==> src/rtl/hdlc_tx_sequencer_if.sv <==
// Tx buffer / line-side signal bundle for hdlc_tx_sequencer.
// master = buffer/register side (drives requests), slave = sequencer.
interface hdlc_tx_sequencer_if;
  logic       Tx_Enable;
  logic       Tx_AbortFrame;
  logic [7:0] Tx_FrameSize;
  logic [7:0] Tx_DataOutBuff;
  logic       Tx_RdBuff;
  logic       Tx;
  logic       Tx_ValidFrame;
  logic       Tx_Done;
  logic       Tx_AbortedTrans;

  modport master (
    output Tx_Enable, Tx_AbortFrame, Tx_FrameSize, Tx_DataOutBuff,
    input  Tx_RdBuff, Tx, Tx_ValidFrame, Tx_Done, Tx_AbortedTrans
  );

  modport slave (
    input  Tx_Enable, Tx_AbortFrame, Tx_FrameSize, Tx_DataOutBuff,
    output Tx_RdBuff, Tx, Tx_ValidFrame, Tx_Done, Tx_AbortedTrans
  );
endinterface

==> src/rtl/hdlc_tx_sequencer.sv <==
// HDLC Tx bit sequencer: flags, zero-inserted payload, optional FCS, abort pattern.
// Define TX_FCS_EN to append a serial CRC-16 (0x8005, reflected) after the payload.
//
// state      | meaning
// IDLE       | line at IDLE_BIT, waiting for Tx_Enable with non-zero size
// START_FLAG | sending 0x7E, first payload byte fetched
// DATA       | shifting payload bytes with zero insertion
// FCS        | sending 16 CRC bits with zero insertion (TX_FCS_EN only)
// END_FLAG   | sending closing 0x7E
// ABORT      | sending 0 then seven 1s
module hdlc_tx_sequencer #(
  parameter int MAX_FRAME = 126,
  parameter bit IDLE_BIT  = 1'b1
) (
  input  logic                 Clk,
  input  logic                 Rst,
  hdlc_tx_sequencer_if.slave   txIf
);

  typedef enum logic [2:0] {
    IDLE       = 3'd0,
    START_FLAG = 3'd1,
    DATA       = 3'd2,
    FCS        = 3'd3,
    END_FLAG   = 3'd4,
    ABORT      = 3'd5
  } state_t;

  localparam logic [7:0] FLAG        = 8'h7E;
  localparam logic [7:0] MAX_FRAME_B = 8'(MAX_FRAME);

  state_t     state, stateNext;
  logic [3:0] bitCnt;
  logic [7:0] byteCnt;
  logic [7:0] frameSize;
  logic [7:0] holdReg;
  logic [7:0] shiftReg;
  logic [2:0] onesCnt;
  logic       rdBuff;
  logic       rdPending;
  logic       lastLoaded;
  logic       txReg;

  logic       txBit;
  logic       validFrame;
  logic       doneFlag;
  logic       abortedPulse;
  logic       stuffBit;
  logic       byteEnd;
  logic       abortReq;
  logic       startReq;
  logic       lastByte;
  logic [7:0] sizeClamped;
  logic [7:0] byteCntInc;

`ifdef TX_FCS_EN
  logic [15:0] crcReg;
  logic [15:0] crcNext;
  logic        crcFb;
`endif

  assign stuffBit    = ((state == DATA) || (state == FCS)) && (onesCnt == 3'd5);
  assign byteEnd     = (state == DATA) && !stuffBit && (bitCnt == 4'd7);
  assign abortReq    = txIf.Tx_AbortFrame &&
                       ((state == START_FLAG) || (state == DATA) ||
                        (state == FCS) || (state == END_FLAG));
  assign startReq    = txIf.Tx_Enable && (txIf.Tx_FrameSize != 8'd0);
  assign sizeClamped = (txIf.Tx_FrameSize > MAX_FRAME_B) ? MAX_FRAME_B : txIf.Tx_FrameSize;
  assign byteCntInc  = byteCnt + 8'd1;
  assign lastByte    = (byteCntInc >= frameSize);

`ifdef TX_FCS_EN
  // Reflected form of 0x8005: shift right, feed back 0xA001.
  assign crcFb   = crcReg[0] ^ shiftReg[0];
  assign crcNext = {1'b0, crcReg[15:1]} ^ (crcFb ? 16'hA001 : 16'h0000);
`endif

  always_ff @(posedge Clk) begin
    if (!Rst) begin
      state <= IDLE;
    end else begin
      state <= stateNext;
    end
  end

  always_comb begin
    stateNext = state;
    case (state)
      IDLE: begin
        if (startReq) stateNext = START_FLAG;
      end
      START_FLAG: begin
        if (bitCnt == 4'd7) stateNext = DATA;
      end
      DATA: begin
        if (byteEnd && (byteCnt >= frameSize)) begin
`ifdef TX_FCS_EN
          stateNext = FCS;
`else
          stateNext = END_FLAG;
`endif
        end
      end
`ifdef TX_FCS_EN
      FCS: begin
        if (!stuffBit && (bitCnt == 4'd15)) stateNext = END_FLAG;
      end
`endif
      END_FLAG: begin
        if (bitCnt == 4'd7) stateNext = IDLE;
      end
      ABORT: begin
        if (bitCnt == 4'd7) stateNext = IDLE;
      end
      default: stateNext = IDLE;
    endcase
    // Abort wins over whatever transition was chosen above.
    if (abortReq) stateNext = ABORT;
  end

  always_comb begin
    txBit        = IDLE_BIT;
    validFrame   = 1'b0;
    doneFlag     = 1'b1;
    abortedPulse = 1'b0;
    case (state)
      START_FLAG: begin
        txBit      = FLAG[bitCnt[2:0]];
        validFrame = 1'b1;
        doneFlag   = 1'b0;
      end
      DATA: begin
        txBit      = stuffBit ? 1'b0 : shiftReg[0];
        validFrame = 1'b1;
        doneFlag   = lastLoaded;
      end
`ifdef TX_FCS_EN
      FCS: begin
        txBit      = stuffBit ? 1'b0 : crcReg[0];
        validFrame = 1'b1;
        doneFlag   = lastLoaded;
      end
`endif
      END_FLAG: begin
        txBit      = FLAG[bitCnt[2:0]];
        validFrame = 1'b1;
      end
      ABORT: begin
        txBit        = (bitCnt != 4'd0);
        abortedPulse = (bitCnt == 4'd0);
      end
      default: ;
    endcase
  end

  always_ff @(posedge Clk) begin
    if (!Rst) begin
      bitCnt     <= 4'd0;
      byteCnt    <= 8'd0;
      frameSize  <= 8'd0;
      holdReg    <= 8'd0;
      shiftReg   <= 8'd0;
      onesCnt    <= 3'd0;
      rdBuff     <= 1'b0;
      rdPending  <= 1'b0;
      lastLoaded <= 1'b0;
      txReg      <= 1'b1;
`ifdef TX_FCS_EN
      crcReg     <= 16'h0000;
`endif
    end else begin
      txReg     <= txBit;
      rdBuff    <= 1'b0;
      rdPending <= rdBuff;
      if (rdPending) holdReg <= txIf.Tx_DataOutBuff;

      if ((stateNext != state) || byteEnd) begin
        bitCnt <= 4'd0;
      end else if ((state != IDLE) && !stuffBit) begin
        bitCnt <= bitCnt + 4'd1;
      end

      if ((state == DATA) || (state == FCS)) begin
        onesCnt <= txBit ? (onesCnt + 3'd1) : 3'd0;
      end else begin
        onesCnt <= 3'd0;
      end

      case (state)
        IDLE: begin
          if (stateNext == START_FLAG) begin
            frameSize  <= sizeClamped;
            byteCnt    <= 8'd0;
            lastLoaded <= 1'b0;
            rdBuff     <= 1'b1;
          end
        end
        START_FLAG, DATA: begin
          // Byte boundary: move the prefetched byte in and refill if more remain.
          if ((stateNext == DATA) && ((state == START_FLAG) || byteEnd)) begin
            shiftReg <= holdReg;
            byteCnt  <= byteCntInc;
            if (lastByte) lastLoaded <= 1'b1;
            else          rdBuff     <= 1'b1;
          end else if ((state == DATA) && !stuffBit) begin
            shiftReg <= {1'b0, shiftReg[7:1]};
          end
        end
        default: ;
      endcase

`ifdef TX_FCS_EN
      if (state == START_FLAG) begin
        crcReg <= 16'h0000;
      end else if ((state == DATA) && !stuffBit) begin
        crcReg <= crcNext;
      end else if ((state == FCS) && !stuffBit) begin
        crcReg <= {1'b0, crcReg[15:1]};
      end
`endif
    end
  end

  assign txIf.Tx              = txReg;
  assign txIf.Tx_RdBuff       = rdBuff;
  assign txIf.Tx_ValidFrame   = validFrame;
  assign txIf.Tx_Done         = doneFlag;
  assign txIf.Tx_AbortedTrans = abortedPulse;

endmodule

==> src/flat_wrapper.sv <==
// flat-port wrapper written by rule: the top's interface ports become plain ports
module hdlc_tx_sequencer_flat 
#(
  parameter int MAX_FRAME = 126,
  parameter bit IDLE_BIT  = 1'b1
)
  (Clk, Rst, txIf_Tx_Enable, txIf_Tx_AbortFrame, txIf_Tx_FrameSize, txIf_Tx_DataOutBuff, txIf_Tx_RdBuff, txIf_Tx, txIf_Tx_ValidFrame, txIf_Tx_Done, txIf_Tx_AbortedTrans);
  hdlc_tx_sequencer_if txIf_i ();
  input  logic Clk;
  input  logic Rst;
  input wire logic [$bits(txIf_i.Tx_Enable)-1:0] txIf_Tx_Enable;
  input wire logic [$bits(txIf_i.Tx_AbortFrame)-1:0] txIf_Tx_AbortFrame;
  input wire logic [$bits(txIf_i.Tx_FrameSize)-1:0] txIf_Tx_FrameSize;
  input wire logic [$bits(txIf_i.Tx_DataOutBuff)-1:0] txIf_Tx_DataOutBuff;
  output wire logic [$bits(txIf_i.Tx_RdBuff)-1:0] txIf_Tx_RdBuff;
  output wire logic [$bits(txIf_i.Tx)-1:0] txIf_Tx;
  output wire logic [$bits(txIf_i.Tx_ValidFrame)-1:0] txIf_Tx_ValidFrame;
  output wire logic [$bits(txIf_i.Tx_Done)-1:0] txIf_Tx_Done;
  output wire logic [$bits(txIf_i.Tx_AbortedTrans)-1:0] txIf_Tx_AbortedTrans;
  assign txIf_i.Tx_Enable = txIf_Tx_Enable;
  assign txIf_i.Tx_AbortFrame = txIf_Tx_AbortFrame;
  assign txIf_i.Tx_FrameSize = txIf_Tx_FrameSize;
  assign txIf_i.Tx_DataOutBuff = txIf_Tx_DataOutBuff;
  assign txIf_Tx_RdBuff = txIf_i.Tx_RdBuff;
  assign txIf_Tx = txIf_i.Tx;
  assign txIf_Tx_ValidFrame = txIf_i.Tx_ValidFrame;
  assign txIf_Tx_Done = txIf_i.Tx_Done;
  assign txIf_Tx_AbortedTrans = txIf_i.Tx_AbortedTrans;
  hdlc_tx_sequencer #(.MAX_FRAME(MAX_FRAME), .IDLE_BIT(IDLE_BIT)) u_core (.Clk(Clk), .Rst(Rst), .txIf(txIf_i));
endmodule
==> config.mk <==
export PLATFORM = ihp-sg13g2
export DESIGN_NAME = hdlc_tx_sequencer_flat
export DESIGN_NICKNAME = d
export VERILOG_FILES = /design/src/rtl/hdlc_tx_sequencer_if.sv /design/src/rtl/hdlc_tx_sequencer.sv /design/src/flat_wrapper.sv
export SDC_FILE = /design/constraint.sdc
export NUM_CORES = 1
export LEC_CHECK = 0
export ABC_AREA = 0
export BUFFER_PORTS_ARGS = -buffer_cell sg13g2_buf_4
export CAP_MARGIN = 15
export CELL_PAD_IN_SITES_DETAIL_PLACEMENT = 0
export CELL_PAD_IN_SITES_GLOBAL_PLACEMENT = 1
export CORE_MARGIN = 20
export CORE_UTILIZATION = 28
export CTS_CLUSTER_SIZE = 7
export DETAILED_ROUTE_END_ITERATION = 8
export GPL_TIMING_DRIVEN = 1
export PLACE_DENSITY = 0.64
export SLEW_MARGIN = 20
export SYNTH_ARGS = -nofsm -noshare
export SYNTH_HDL_FRONTEND = slang
export SYNTH_SLANG_ARGS = --single-unit
==> constraint.sdc <==
create_clock -name Clk -period 1.6 [get_ports Clk]
set_input_delay 0.32 -clock Clk [delete_from_list [all_inputs] [get_ports Clk]]
set_output_delay 0.32 -clock Clk [all_outputs]
set_load 0.05 [all_outputs]
==> impl_results.md, run 1 <==
* Share of layout cells above drive strength 1 at 15.4%
* Register-to-register setup slack at 0.06 ns
* Fmax achieved at 0.651 GHz
* Final setup violation count at 0
* Synth unique cells at 35
* Most instantiated cells after synthesis: 46 x dfrbpq_1, 44 x nor2_1, 37 x nand2_1
* ANT nets after route at 0
* Area leader, netlist: dfrbpq_1
* Sequential element share of the synthesized area at 43.7%
* Area contributors post-synth: dfrbpq_1 44%, nor2_1 6.2%, a21oi_1 6.0%
* CP arrival at 1.63 ns
* GPL Wtd Cong at 0.499
* IR drop worst, VDD at 5620 uV
* Final Hold Vio Count at 0
* R2R depth at 11
* RSZ-0062 raised after global routing: true
* Max cap viols at 0
* Final Power at 2.61 mW
* #FFs+latches synth at 46
* Worst Max-Slew Pin Slew at 0.230 ns
* Fin area at 6420 sq um
* Worst Path Required at 1.70 ns
* Via-to-Cell Ratio at 5.68
* Drt pass-1 iters at 4
* Setup CP Type: flip-flop to flip-flop
* CP Capture Point: u_core.bitCnt[0]
* Die area at 30900 sq um
* Starting DRT DRC Count at 117
* Chip height at 176 microns
* Most numerous cell in the Yosys netlist: dfrbpq_1
* FF-to-FF Start: u_core.byteCnt[3]
* Critical R2R Capture: u_core.bitCnt[0]
* Critical Path Start: u_core.byteCnt[3]
* Die Span X at 176 microns
* Total gr overflow at 0
* Starting Density at 28.8%
* Status: complete, no violations
* Antenna cells at 0
* # rows at 35
* Port-buffer cells at 24
* Pwr per Cell Area at 406 nW/um^2
* Max_slew headroom at 90.8%
* Area Overhead vs Synth at 24.5%
* Main synth FF type: dfrbpq_1
* CTS buffer count at 9
* Fin. max-slew vios at 0
* Final wirelength at 10400 microns
* Clock latency on the worst-skew pair at 0.23 ns
* First-pass GRT wire length at 17400 microns
* DPL Wire Length at 8230 microns
* HP Class: input pin to flip-flop
* Remaining DRCs at 0
* Leakage at 734 nW
* Core area at 17900 sq um
* Worst Setup End Kind: flip-flop
* Dpl cell area at 6090 sq um
* CTS tree: done
* H-tree Lvls at 3
* Max-fanout violation count at 0
* Vias in the first global route at 2897
* Synth Cell Area at 5160 sq um
* Nets at 508
* Root Buffer: buf_4
* Vias at 2771
* Syn avg cell area at 14.5 sq um
* Startpoint Class: flip-flop
* Wire per inst at 21.4 microns
* Top cell type's share of synthesized area at 43.7%
* Hold buffers post-CTS at 0
* Fin crit share at 96.0%
* Clock Skews at 0.0136 ns
* CTS clk-pin slew, worst paths at 0.05 ns
* Syn Inst Count at 357
* Largest net degree at the start of global routing at 9
* I/O pin count at 25
* All-layer global routing usage at 4.80%
* Clock Path Buffers at 2
* Min Tclk post-route at 1.54 ns
* Sinks on Clock Net at 46
* YS warnings at 1
* Largest fanout on the critical path at 5
* Initial antenna violation count at 0
* Well Taps at 0
## flip-flops by register name, summed over array words and instances (netlist names), named ones only
register	count
u_core.onesCnt	3
u_core.frameSize	7
u_core.byteCnt	8
u_core.txIf.Tx	1
u_core.shiftReg	8
u_core.rdPending	1
u_core.bitCnt	4
u_core.holdReg	8
u_core.state	3
u_core.lastLoaded	1
u_core.txIf.Tx_RdBuff	1
## logic make-up (layout without fill, tap and decap cells)
| group | after synthesis | in the layout | share of synthesized area [%] |
|---|---|---|---|
| and+or+nand+nor | 177 | 177 | 30.3 |
| AOI/OAI and AO/OA | 86 | 86 | 17.3 |
| DFF | 46 | 46 | 43.7 |
| buffers and inverters | 38 | 124 | 5.87 |
| xor gates and xnor gates | 6 | 6 | 1.69 |
| muxes | 3 | 3 | 1.05 |
| other | 1 | 46 | 0.141 |
## critical path: stages (launching register included)
cell and delay [ns]:
dfrbpq_2 0.20, buf_2 0.08, nand2b_1 0.08, o21ai_1 0.05, a221oi_1 0.22, o21ai_1 0.14
nor2_1 0.11, nor2_2 0.06, mux2_1 0.13, nand4_1 0.11, buf_4 0.12, nor3_2 0.10
## area by class of cell
cell class / instances / area, sq um
Fill cell: 1201 / 11500
Multi-Input combinational cell: 272 / 2630
Sequential cell: 46 / 2260
Timing Repair Buffer: 93 / 947
Tie cell: 46 / 334
Clock buffer: 9 / 131
Inverter: 20 / 111
Clock inverter: 2 / 10.9
## how the worst min path moves through the flow
stage                                       from           endpoint  slack [ns]  cells past startpoint
after floorplan                u_core.onesCnt[0]  u_core.onesCnt[0]        0.27                      1
after global placement         u_core.onesCnt[0]  u_core.onesCnt[0]        0.28                      1
after detailed placement       u_core.onesCnt[0]  u_core.onesCnt[0]        0.29                      1
after CTS                 txIf_Tx_DataOutBuff[3]  u_core.holdReg[3]        0.25                      3
after global routing      txIf_Tx_DataOutBuff[3]  u_core.holdReg[3]        0.23                      3
final                     txIf_Tx_DataOutBuff[3]  u_core.holdReg[3]        0.26                      3
## per-layer routing
| layer | wire length (microns) | part of all wire, % | GRT usage, % |
|---|---|---|---|
| Metal2 | 5550 | 53 | 11.9 |
| Metal3 | 4580 | 44 | 7.78 |
| Metal4 | 289 | 2.8 | 0 |
| Metal5 | 23 | 0.22 | 0 |
## power breakdown
part / total [mW] / internal [mW] / switching [mW]
Combinational: 0.484 / 0.214 / 0.270
Sequential: 1.65 / 1.62 / 0.0308
Clock: 0.477 / 0.211 / 0.265
Total: 2.61 / 2.04 / 0.566
## repair_timing
action,in CTS,in global routing
gates cloned,0,0
pin swaps,4,7
setup endpoints to repair,3,19
gates resized for setup,4,24
setup buffers,7,7
## cells in the final DEF, fill, tap and decap left out, drive strengths merged
cell,synthesis,final
buf,18,102
tiehi,1,46
dfrbpq,46,46
nor2,46,46
nand2,37,37
a21oi,35,35
o21ai,28,28
inv,20,22
and2,19,19
nor3,19,19
nand2b,17,17
a221oi,16,16
nand3,9,9
nor2b,9,9
nor4,9,9
or2,4,4
xnor2,4,4
a22oi,4,4
mux2,3,3
a21o,3,3
and4,2,2
nand4,2,2
or3,2,2
xor2,2,2
and3,2,2
## per-stage QoR
stage | TNS [ns] | setup slack (ns) | hold WS, ns | util, % | std cells
final | 0 | 0.0639 | 0.261 | 35.9 | 488
after global routing | -0.245 | -0.0489 | 0.234 | 35.9 | 488
after CTS | 0 | 0.00179 | 0.246 | 35.1 | 483
after detailed placement | -0.0212 | -0.0212 | 0.287 | 34.0 | 465
after global placement | -0.00823 | -0.00823 | 0.280 | 34.0 | 465
after floorplan | 0 | 0.182 | 0.265 | - | 402
Note: power is estimated with default switching activity, not from simulation.
==> run 2: changes to the inputs <==
--- a/config.mk
+++ b/config.mk
@@ -5,9 +5,8 @@
 export SDC_FILE = /design/constraint.sdc
 export NUM_CORES = 1
 export LEC_CHECK = 0
-export ABC_AREA = 0
+export ABC_AREA = 1
 export BUFFER_PORTS_ARGS = -buffer_cell sg13g2_buf_4
-export CAP_MARGIN = 15
 export CELL_PAD_IN_SITES_DETAIL_PLACEMENT = 0
 export CELL_PAD_IN_SITES_GLOBAL_PLACEMENT = 1
 export CORE_MARGIN = 20
@@ -15,7 +14,7 @@
 export CTS_CLUSTER_SIZE = 7
 export DETAILED_ROUTE_END_ITERATION = 8
 export GPL_TIMING_DRIVEN = 1
-export PLACE_DENSITY = 0.64
+export PLACE_DENSITY = 0.65
 export SLEW_MARGIN = 20
 export SYNTH_ARGS = -nofsm -noshare
 export SYNTH_HDL_FRONTEND = slang
==> run 2 against run 1 <==
Net effect: combinational power is 3% higher; register-to-register slack hardly changed; flip-flop and latch count stayed put; global-route usage is 0.54 points lower; sequential power is 4% higher; via count is 15% lower; maximum frequency is 0.19% lower; die area is 4.6% lower; clock power hardly changed; routed wire length is 15% lower; highest routed layer is now Metal4.
==> impl_results.md, run 2 <==
* Status: complete, no violations
* Pwr per Cell Area at 443 nW/um^2 (+9.1%)
* CTS clk-pin slew, worst paths at 0.05 ns (about the same)
* Die area at 29500 sq um (-4.6%)
* Wire per inst at 19.1 microns (-11%)
* Via-to-Cell Ratio at 5.10 (-10%)
* First-pass GRT wire length at 14200 microns (-18%)
* Synth Cell Area at 4850 sq um (-6.0%)
* Critical Path Start: u_core.state[1]
* Register-to-register setup slack at 0.06 ns (about the same)
* Clock Skews at 0.00791 ns (-0.00572 ns)
* Syn Inst Count at 344 (-3.6%)
* Largest fanout on the critical path at 6 (+1)
* Die Span X at 172 microns (-2.3%)
* Sinks on Clock Net at 46 (unchanged)
* FF-to-FF Start: u_core.state[1]
* Clock latency on the worst-skew pair at 0.23 ns (about the same)
* Setup tns final at 0 ns (unchanged)
* Core area at 16800 sq um (-6.0%)
* Sequential standard cell area at 2260 sq um (+0.24%)
* Max_slew headroom at 90.7% (about the same)
* CP arrival at 1.64 ns (about the same)
* #FFs+latches synth at 46 (unchanged)
* Min Tclk post-route at 1.54 ns (+0.00295 ns)
* Final setup violation count at 0 (unchanged)
* Post-route worst setup slack at 0.0609 ns (-0.00295 ns)
* Starting Density at 28.8% (about the same)
* CTS tree: done
* Max-fanout violation count at 0 (unchanged)
* Metal2 wire length at 4900 microns (-12%)
* H-tree Lvls at 3 (unchanged)
* Setup CP Type: flip-flop to flip-flop
* Final wirelength at 8880 microns (-15%)
* Max cap viols at 0 (unchanged)
* ANT nets after route at 0 (unchanged)
* Area contributors post-synth: dfrbpq_1 46%, nand2_1 10%, nor2_1 5.1%
* I/O pin count at 25 (unchanged)
* Pre-CTS worst setup slack at 0.0136 ns (+0.0348 ns)
* Most instantiated cells after synthesis: 67 x nand2_1, 46 x dfrbpq_1, 38 x inv_1
* Startpoint Class: flip-flop
* Fill count at 1137 (-5.3%)
* DPL Wire Length at 6820 microns (-17%)
* Footprint of the multi-input gates at 2310 sq um (-12%)
* Worst Path Required at 1.70 ns (about the same)
* Main synth FF type: dfrbpq_1
* Worst Setup End Kind: flip-flop
* Fmax achieved at 0.650 GHz (-0.19%)
* Largest registers: u_core.byteCnt x8, u_core.holdReg x8, u_core.shiftReg x8
* Core Util, Final at 36.0% (+0.096 points)
* Remaining DRCs at 0 (unchanged)
* Routed wl Metal4 at 82 microns (-72%)
* Leakage at 692 nW (-5.8%)
* YS warnings at 1 (unchanged)
* Metal3 Wirelength at 3890 microns (-15%)
* Area leader, netlist: dfrbpq_1
* Synth unique cells at 32 (-8.6%)
* Vias in the first global route at 2400 (-17%)
* Well Taps at 0 (unchanged)
* Nets at 484 (-4.7%)
* Antenna cells at 0 (unchanged)
* # rows at 34 (-2.9%)
* Commonest non-fill, non-tap cells in the layout: 52 x nand2_1, 46 x tiehi, 43 x buf_1
* IR drop worst, VDD at 4350 uV (-23%)
* Critical R2R Capture: u_core.shiftReg[2]
* Root Buffer: buf_4
* Hold buffers post-CTS at 0 (unchanged)
* All-layer global routing usage at 4.26% (-0.54 points)
* Fin crit share at 96.2% (+0.18 points)
* Syn avg cell area at 14.1 sq um (-2.4%)
* Initial antenna violation count at 0 (unchanged)
* Share of layout cells above drive strength 1 at 23.3% (+7.9 points)
* Sequential element share of the synthesized area at 46.4% (+2.8 points)
* Top cell type's share of synthesized area at 46.4% (+2.8 points)
* HP Class: input pin to flip-flop
* Drt pass-1 iters at 4 (unchanged)
* CP Capture Point: u_core.shiftReg[2]
* Vias at 2366 (-15%)
* R2R depth at 17 (+6)
* Fin. max-slew vios at 0 (unchanged)
* Chip height at 172 microns (-2.3%)
* Commonest non-fill, non-tap cell in the layout: nand2_1
* Final Hold Vio Count at 0 (unchanged)
* Port-buffer cells at 24 (unchanged)
* Most numerous cell in the Yosys netlist: nand2_1
* GPL Wtd Cong at 0.480 (-3.8%)
* Total gr overflow at 0 (unchanged)
* Largest net degree at the start of global routing at 9 (unchanged)
* CTS buffer count at 9 (unchanged)
* Clock Path Buffers at 2 (unchanged)
* Worst Max-Slew Pin Slew at 0.232 ns (+0.00224 ns)
* RSZ-0062 raised after global routing: true
* Area Overhead vs Synth at 24.9%
* Starting DRT DRC Count at 89 (-24%)
run 2: cell count changes after synthesis, sizes merged, moves of 8 or more:
cell and change:
nand2 +35, inv +27, and2 -18, a221oi -15, nand2b -14, buf -10, nand3 +9, o21ai -8
run 2: stage by stage:
step           total power, mW  std cells  instance area [sq um]  hold WS (ns)
2_1_floorplan             2.06        389                   5190         0.258
3_3_place_gp              2.19        424                   5600         0.269
3_5_place_dp              2.19        424                   5600         0.268
4_1_cts                   2.67        435                   5740         0.238
5_1_grt                   2.83        464                   6060         0.227
6_report                  2.69        464                   6060         0.244
run 2: final cells by class:
cell class	count	area share (%)
Inverter	47	4.85
Multi-Input combinational cell	242	38.1
Sequential cell	46	37.4
Timing Repair Buffer	72	11.8
Clock inverter	2	0.180
Tie cell	46	5.51
Clock buffer	9	2.16
run 2: cells by family (layout without fill, tap and decap cells):
family	count (synthesis)	count (layout)	share of synthesized area, %
xor+xnor	6	6	1.80
simple gates	175	175	30.7
flops	46	46	46.4
compound gates	59	59	12.6
other cells	1	46	0.150
buf+inv	55	130	7.63
mux	2	2	0.748
run 2: critical path: stages, from the launching register on:
cell	delay, ns
dfrbpq_2	0.22
inv_4	0.04
nor2_2	0.08
inv_2	0.04
nor2_2	0.09
inv_2	0.05
nor2_2	0.09
inv_4	0.04
nor2_2	0.07
nand2_2	0.06
nand2_2	0.04
nand2_2	0.05
nand3_1	0.08
buf_4	0.14
inv_8	0.03
nor2_2	0.16
nand2_2	0.09
a21oi_2	0.07
run 2: metal layers:
layer | vias to the layer above | track usage [%] | share of wire (%)
Metal1 | 1339 | - | -
Metal2 | 1001 | 10.5 | 55
Metal3 | 26 | 6.95 | 44
Metal4 | 0 | 0 | 0.92
Metal5 | - | 0 | 0
run 2: worst min path at each step:
stage	startpoint	endpoint	slack [ns]	depth (start not counted)
2_1_floorplan	u_core.onesCnt[0]	u_core.onesCnt[0]	0.26	1
6_report	Rst	u_core.txIf.Tx	0.24	2
5_1_grt	Rst	u_core.txIf.Tx	0.23	2
4_1_cts	Rst	u_core.txIf.Tx	0.24	2
3_5_place_dp	u_core.txIf.Tx_RdBuff	u_core.rdPending	0.27	2
3_3_place_gp	u_core.txIf.Tx_RdBuff	u_core.rdPending	0.27	2
run 2: what timing repair did:
action | 4_1_cts | 5_1_grt
resized for setup | 0 | 31
setup endpoints to repair | 0 | 23
endpoints found under the hold margin | 0 | 0
setup buffers | 0 | 30
run 2: power breakdown:
group | switching, mW | internal [mW]
clock | 0.268 | 0.211
combinational | 0.287 | 0.211
sequential | 0.0448 | 1.66
total | 0.600 | 2.09
==> run 3: changes to the inputs <==
--- a/config.mk
+++ b/config.mk
@@ -10,11 +10,11 @@
 export CELL_PAD_IN_SITES_DETAIL_PLACEMENT = 0
 export CELL_PAD_IN_SITES_GLOBAL_PLACEMENT = 1
 export CORE_MARGIN = 20
-export CORE_UTILIZATION = 28
+export CORE_UTILIZATION = 46
 export CTS_CLUSTER_SIZE = 7
 export DETAILED_ROUTE_END_ITERATION = 8
 export GPL_TIMING_DRIVEN = 1
-export PLACE_DENSITY = 0.65
+export PLACE_DENSITY = 0.93
 export SLEW_MARGIN = 20
 export SYNTH_ARGS = -nofsm -noshare
 export SYNTH_HDL_FRONTEND = slang
==> run 3 against run 2 <==
Net effect: via count down 0.17%; register-to-register slack better by 0.02 ns; first-iteration DRC count is 38% higher; routed wire length is 4.1% lower; combinational power up 2%; setup slack better by 0.024 ns; hold slack better by 0.013 ns; clock power shrank 4%; utilization increased by 24 points; critical path type unchanged.
==> impl_results.md, run 3 (same netlist as run 2, synthesis figures left out) <==
* Final wirelength at 8510 microns (-4.1%)
* Routed wl Metal4 at 133 microns (+62%)
* Hold_sp: txIf_Tx_DataOutBuff[7]
* Hold endpoint: u_core.holdReg[7]
* Top Layer Used: Metal4
* Final setup violation count at 0 (unchanged)
* Crit path cell chain: nor2_2 -> nor2_2 -> nand2_2 -> nand2_2 -> nand2_1 -> nand2_1 -> nand2_2 -> nand2_2 -> nand2_2 -> nand2_2 -> nand2_1 -> nand2_2 -> nand3_1 -> buf_2 -> buf_1 -> buf_1 -> nor2_2 -> a21oi_2 -> a21oi_2
* DPL Wire Length at 6540 microns (-4.1%)
* Max-fanout violation count at 0 (unchanged)
* Max cap viols at 0 (unchanged)
* Clock share of power at 17.2% (-0.7 points)
* FF-to-FF Start: u_core.frameSize[2]
* IR drop worst, VDD at 5510 uV (+27%)
* Worst Max-Slew Pin Slew at 0.201 ns (-0.0315 ns)
* Largest net degree at the start of global routing at 9 (unchanged)
* Worst Path Required at 1.70 ns (about the same)
* Clock latency on the worst-skew pair at 0.23 ns (about the same)
* Largest fanout on the critical path at 5 (-1)
* Remaining DRCs at 0 (unchanged)
* Die Span X at 143 microns (-17%)
* Setup tns final at 0 ns (unchanged)
* ANT nets after route at 0 (unchanged)
* Vias in the first global route at 2368 (-1.3%)
* Sinks on Clock Net at 46 (unchanged)
* P_sw at 0.591 mW (-1.5%)
* Int Power at 2.09 mW (+0.19%)
* CP top delay family: simple AND/OR/NAND/NOR gates
* Max_slew headroom at 92.0% (+1.3 points)
* HP Class: input pin to flip-flop
* Leakage at 274 nW (-60%)
* Status: complete, no violations
* Hold Path Cell Cnt at 3 (+1)
* Pwr per Cell Area at 448 nW/um^2 (+0.99%)
* H-tree Lvls at 3 (unchanged)
* Crit-path most repeated cell: nand2_2
* Wire per inst at 18.7 microns (-2.0%)
* Starting DRT DRC Count at 123 (+38%)
* Fmax achieved at 0.660 GHz (+1.6%)
* Metal3 Wirelength at 3940 microns (+1.3%)
* Chip height at 143 microns (-17%)
* Antenna cells at 0 (unchanged)
* Vias at 2362 (-0.17%)
* Fin. max-slew vios at 0 (unchanged)
* Fin crit share at 94.7% (-1.5 points)
* Clock Path Buffers at 2 (unchanged)
* Area Overhead vs Synth at 23.4%
* Slowest CP cell: dfrbpq_1
* Clock Skews at 0.00653 ns (-0.00138 ns)
* Port-buffer cells at 24 (unchanged)
* Drt pass-1 iters at 4 (unchanged)
* Metal2 wire length at 4430 microns (-9.5%)
* Core Util, Final at 59.6% (+24 points)
* R2R depth at 19 (+2)
* Min Tclk post-route at 1.52 ns (-0.0235 ns)
* CTS buffer count at 9 (unchanged)
* # rows at 26 (-24%)
* Initial antenna violation count at 0 (unchanged)
* Critical R2R Capture: u_core.shiftReg[2]
* Total gr overflow at 0 (unchanged)
* Share of layout cells above drive strength 1 at 24.2% (+0.95 points)
* Final Hold Vio Count at 0 (unchanged)
* GPL Wtd Cong at 0.521 (+8.4%)
* WP buf/inv at 3 (-3)
* All-layer global routing usage at 5.86% (+1.6 points)
* Startpoint Class: flip-flop
* First-pass GRT wire length at 13500 microns (-4.7%)
* Register-to-register setup slack at 0.08 ns (+0.02 ns)
* Via-to-Cell Ratio at 5.20 (+2.0%)
* CP arrival at 1.62 ns (-0.02 ns)
* Starting Density at 48.3% (+19 points)
* Root Buffer: buf_4
* Fin area at 5990 sq um (-1.2%)
* Dpl cell area at 5580 sq um (-0.32%)
* Die area at 20400 sq um (-31%)
* CTS clk-pin slew, worst paths at 0.05 ns (about the same)
* CP peak stage delay at 0.24 ns (+0.02 ns)
* Largest registers: u_core.byteCnt x8, u_core.holdReg x8, u_core.shiftReg x8
* Nets at 474 (-2.1%)
* Commonest non-fill, non-tap cells in the layout: 54 x nand2_1, 46 x tiehi, 39 x inv_1, 39 x dfrbpq_1, 35 x buf_4
* CTS tree: done
* Core area at 10000 sq um (-40%)
* Worst Setup End Kind: flip-flop
* Well Taps at 0 (unchanged)
* I/O pin count at 25 (unchanged)
* Sw frac at 22.0% (-0.28 points)
* Setup CP Type: flip-flop to flip-flop
* Comb pwr share at 19.0% (+0.5 points)
* Register share of total power at 63.8% (+0.2 points)
* Commonest non-fill, non-tap cell in the layout: nand2_1
[run 3: what timing repair did]
| action | in CTS | in global routing |
|---|---|---|
| setup buffers | 0 | 21 |
| pin swaps | 0 | 15 |
| hold buffers | 0 | 0 |
| resized for setup | 1 | 31 |
| setup endpoints to repair | 1 | 23 |
[run 3: worst max-delay path by stage]
stage | start | end | slack, ns | depth (start not counted)
finish | u_core.frameSize[2] | u_core.shiftReg[2] | 0.08 | 19
global placement | txIf_Tx_FrameSize[6] | flip-flop | 0.09 | 10
detailed placement | u_core.byteCnt[1] | u_core.shiftReg[5] | 0.06 | 19
CTS | u_core.state[0] | txIf_Tx_Done | 0.03 | 8
floorplan | u_core.state[1] | u_core.shiftReg[2] | 0.21 | 15
global route | u_core.frameSize[2] | u_core.shiftReg[2] | -0.04 | 19
[run 3: per-stage QoR]
| stage | cells | setup WS, ns | total power, mW | hold WS, ns |
|---|---|---|---|---|
| 2_1_floorplan | 389 | 0.210 | 2.06 | 0.258 |
| 3_3_place_gp | 422 | 0.0888 | 2.18 | 0.279 |
| 3_5_place_dp | 422 | 0.0589 | 2.19 | 0.286 |
| 4_1_cts | 433 | 0.0330 | 2.65 | 0.250 |
| 5_1_grt | 454 | -0.0408 | 2.81 | 0.244 |
| 6_report | 454 | 0.0845 | 2.68 | 0.257 |
[run 3: worst min-delay path: stages]
cell	delay, ns
buf_4	0.06
inv_1	0.03
a21oi_1	0.05
[run 3: layout make-up]
cell class | instances | area [sq um]
Timing Repair Buffer | 62 | 642
Tie cell | 46 | 334
Clock inverter | 2 | 10.9
Clock buffer | 9 | 131
Fill cell | 583 | 4060
Sequential cell | 46 | 2270
Inverter | 47 | 292
Multi-Input combinational cell | 242 | 2310
[run 3: power by group through the flow]
stage                     clock, mW  sequential (mW)  combinational, mW
final                         0.461             1.71              0.509
after floorplan                   0             1.72              0.334
after global routing          0.526             1.72              0.569
after CTS                     0.481             1.71              0.461
after global placement            0             1.72              0.456
after detailed placement          0             1.73              0.459
[run 3: metal layers]
layer	vias up	global-route usage, %
Metal1	1320	-
Metal2	1015	13.7
Metal3	27	10.1
Metal4	0	0
Metal5	-	0
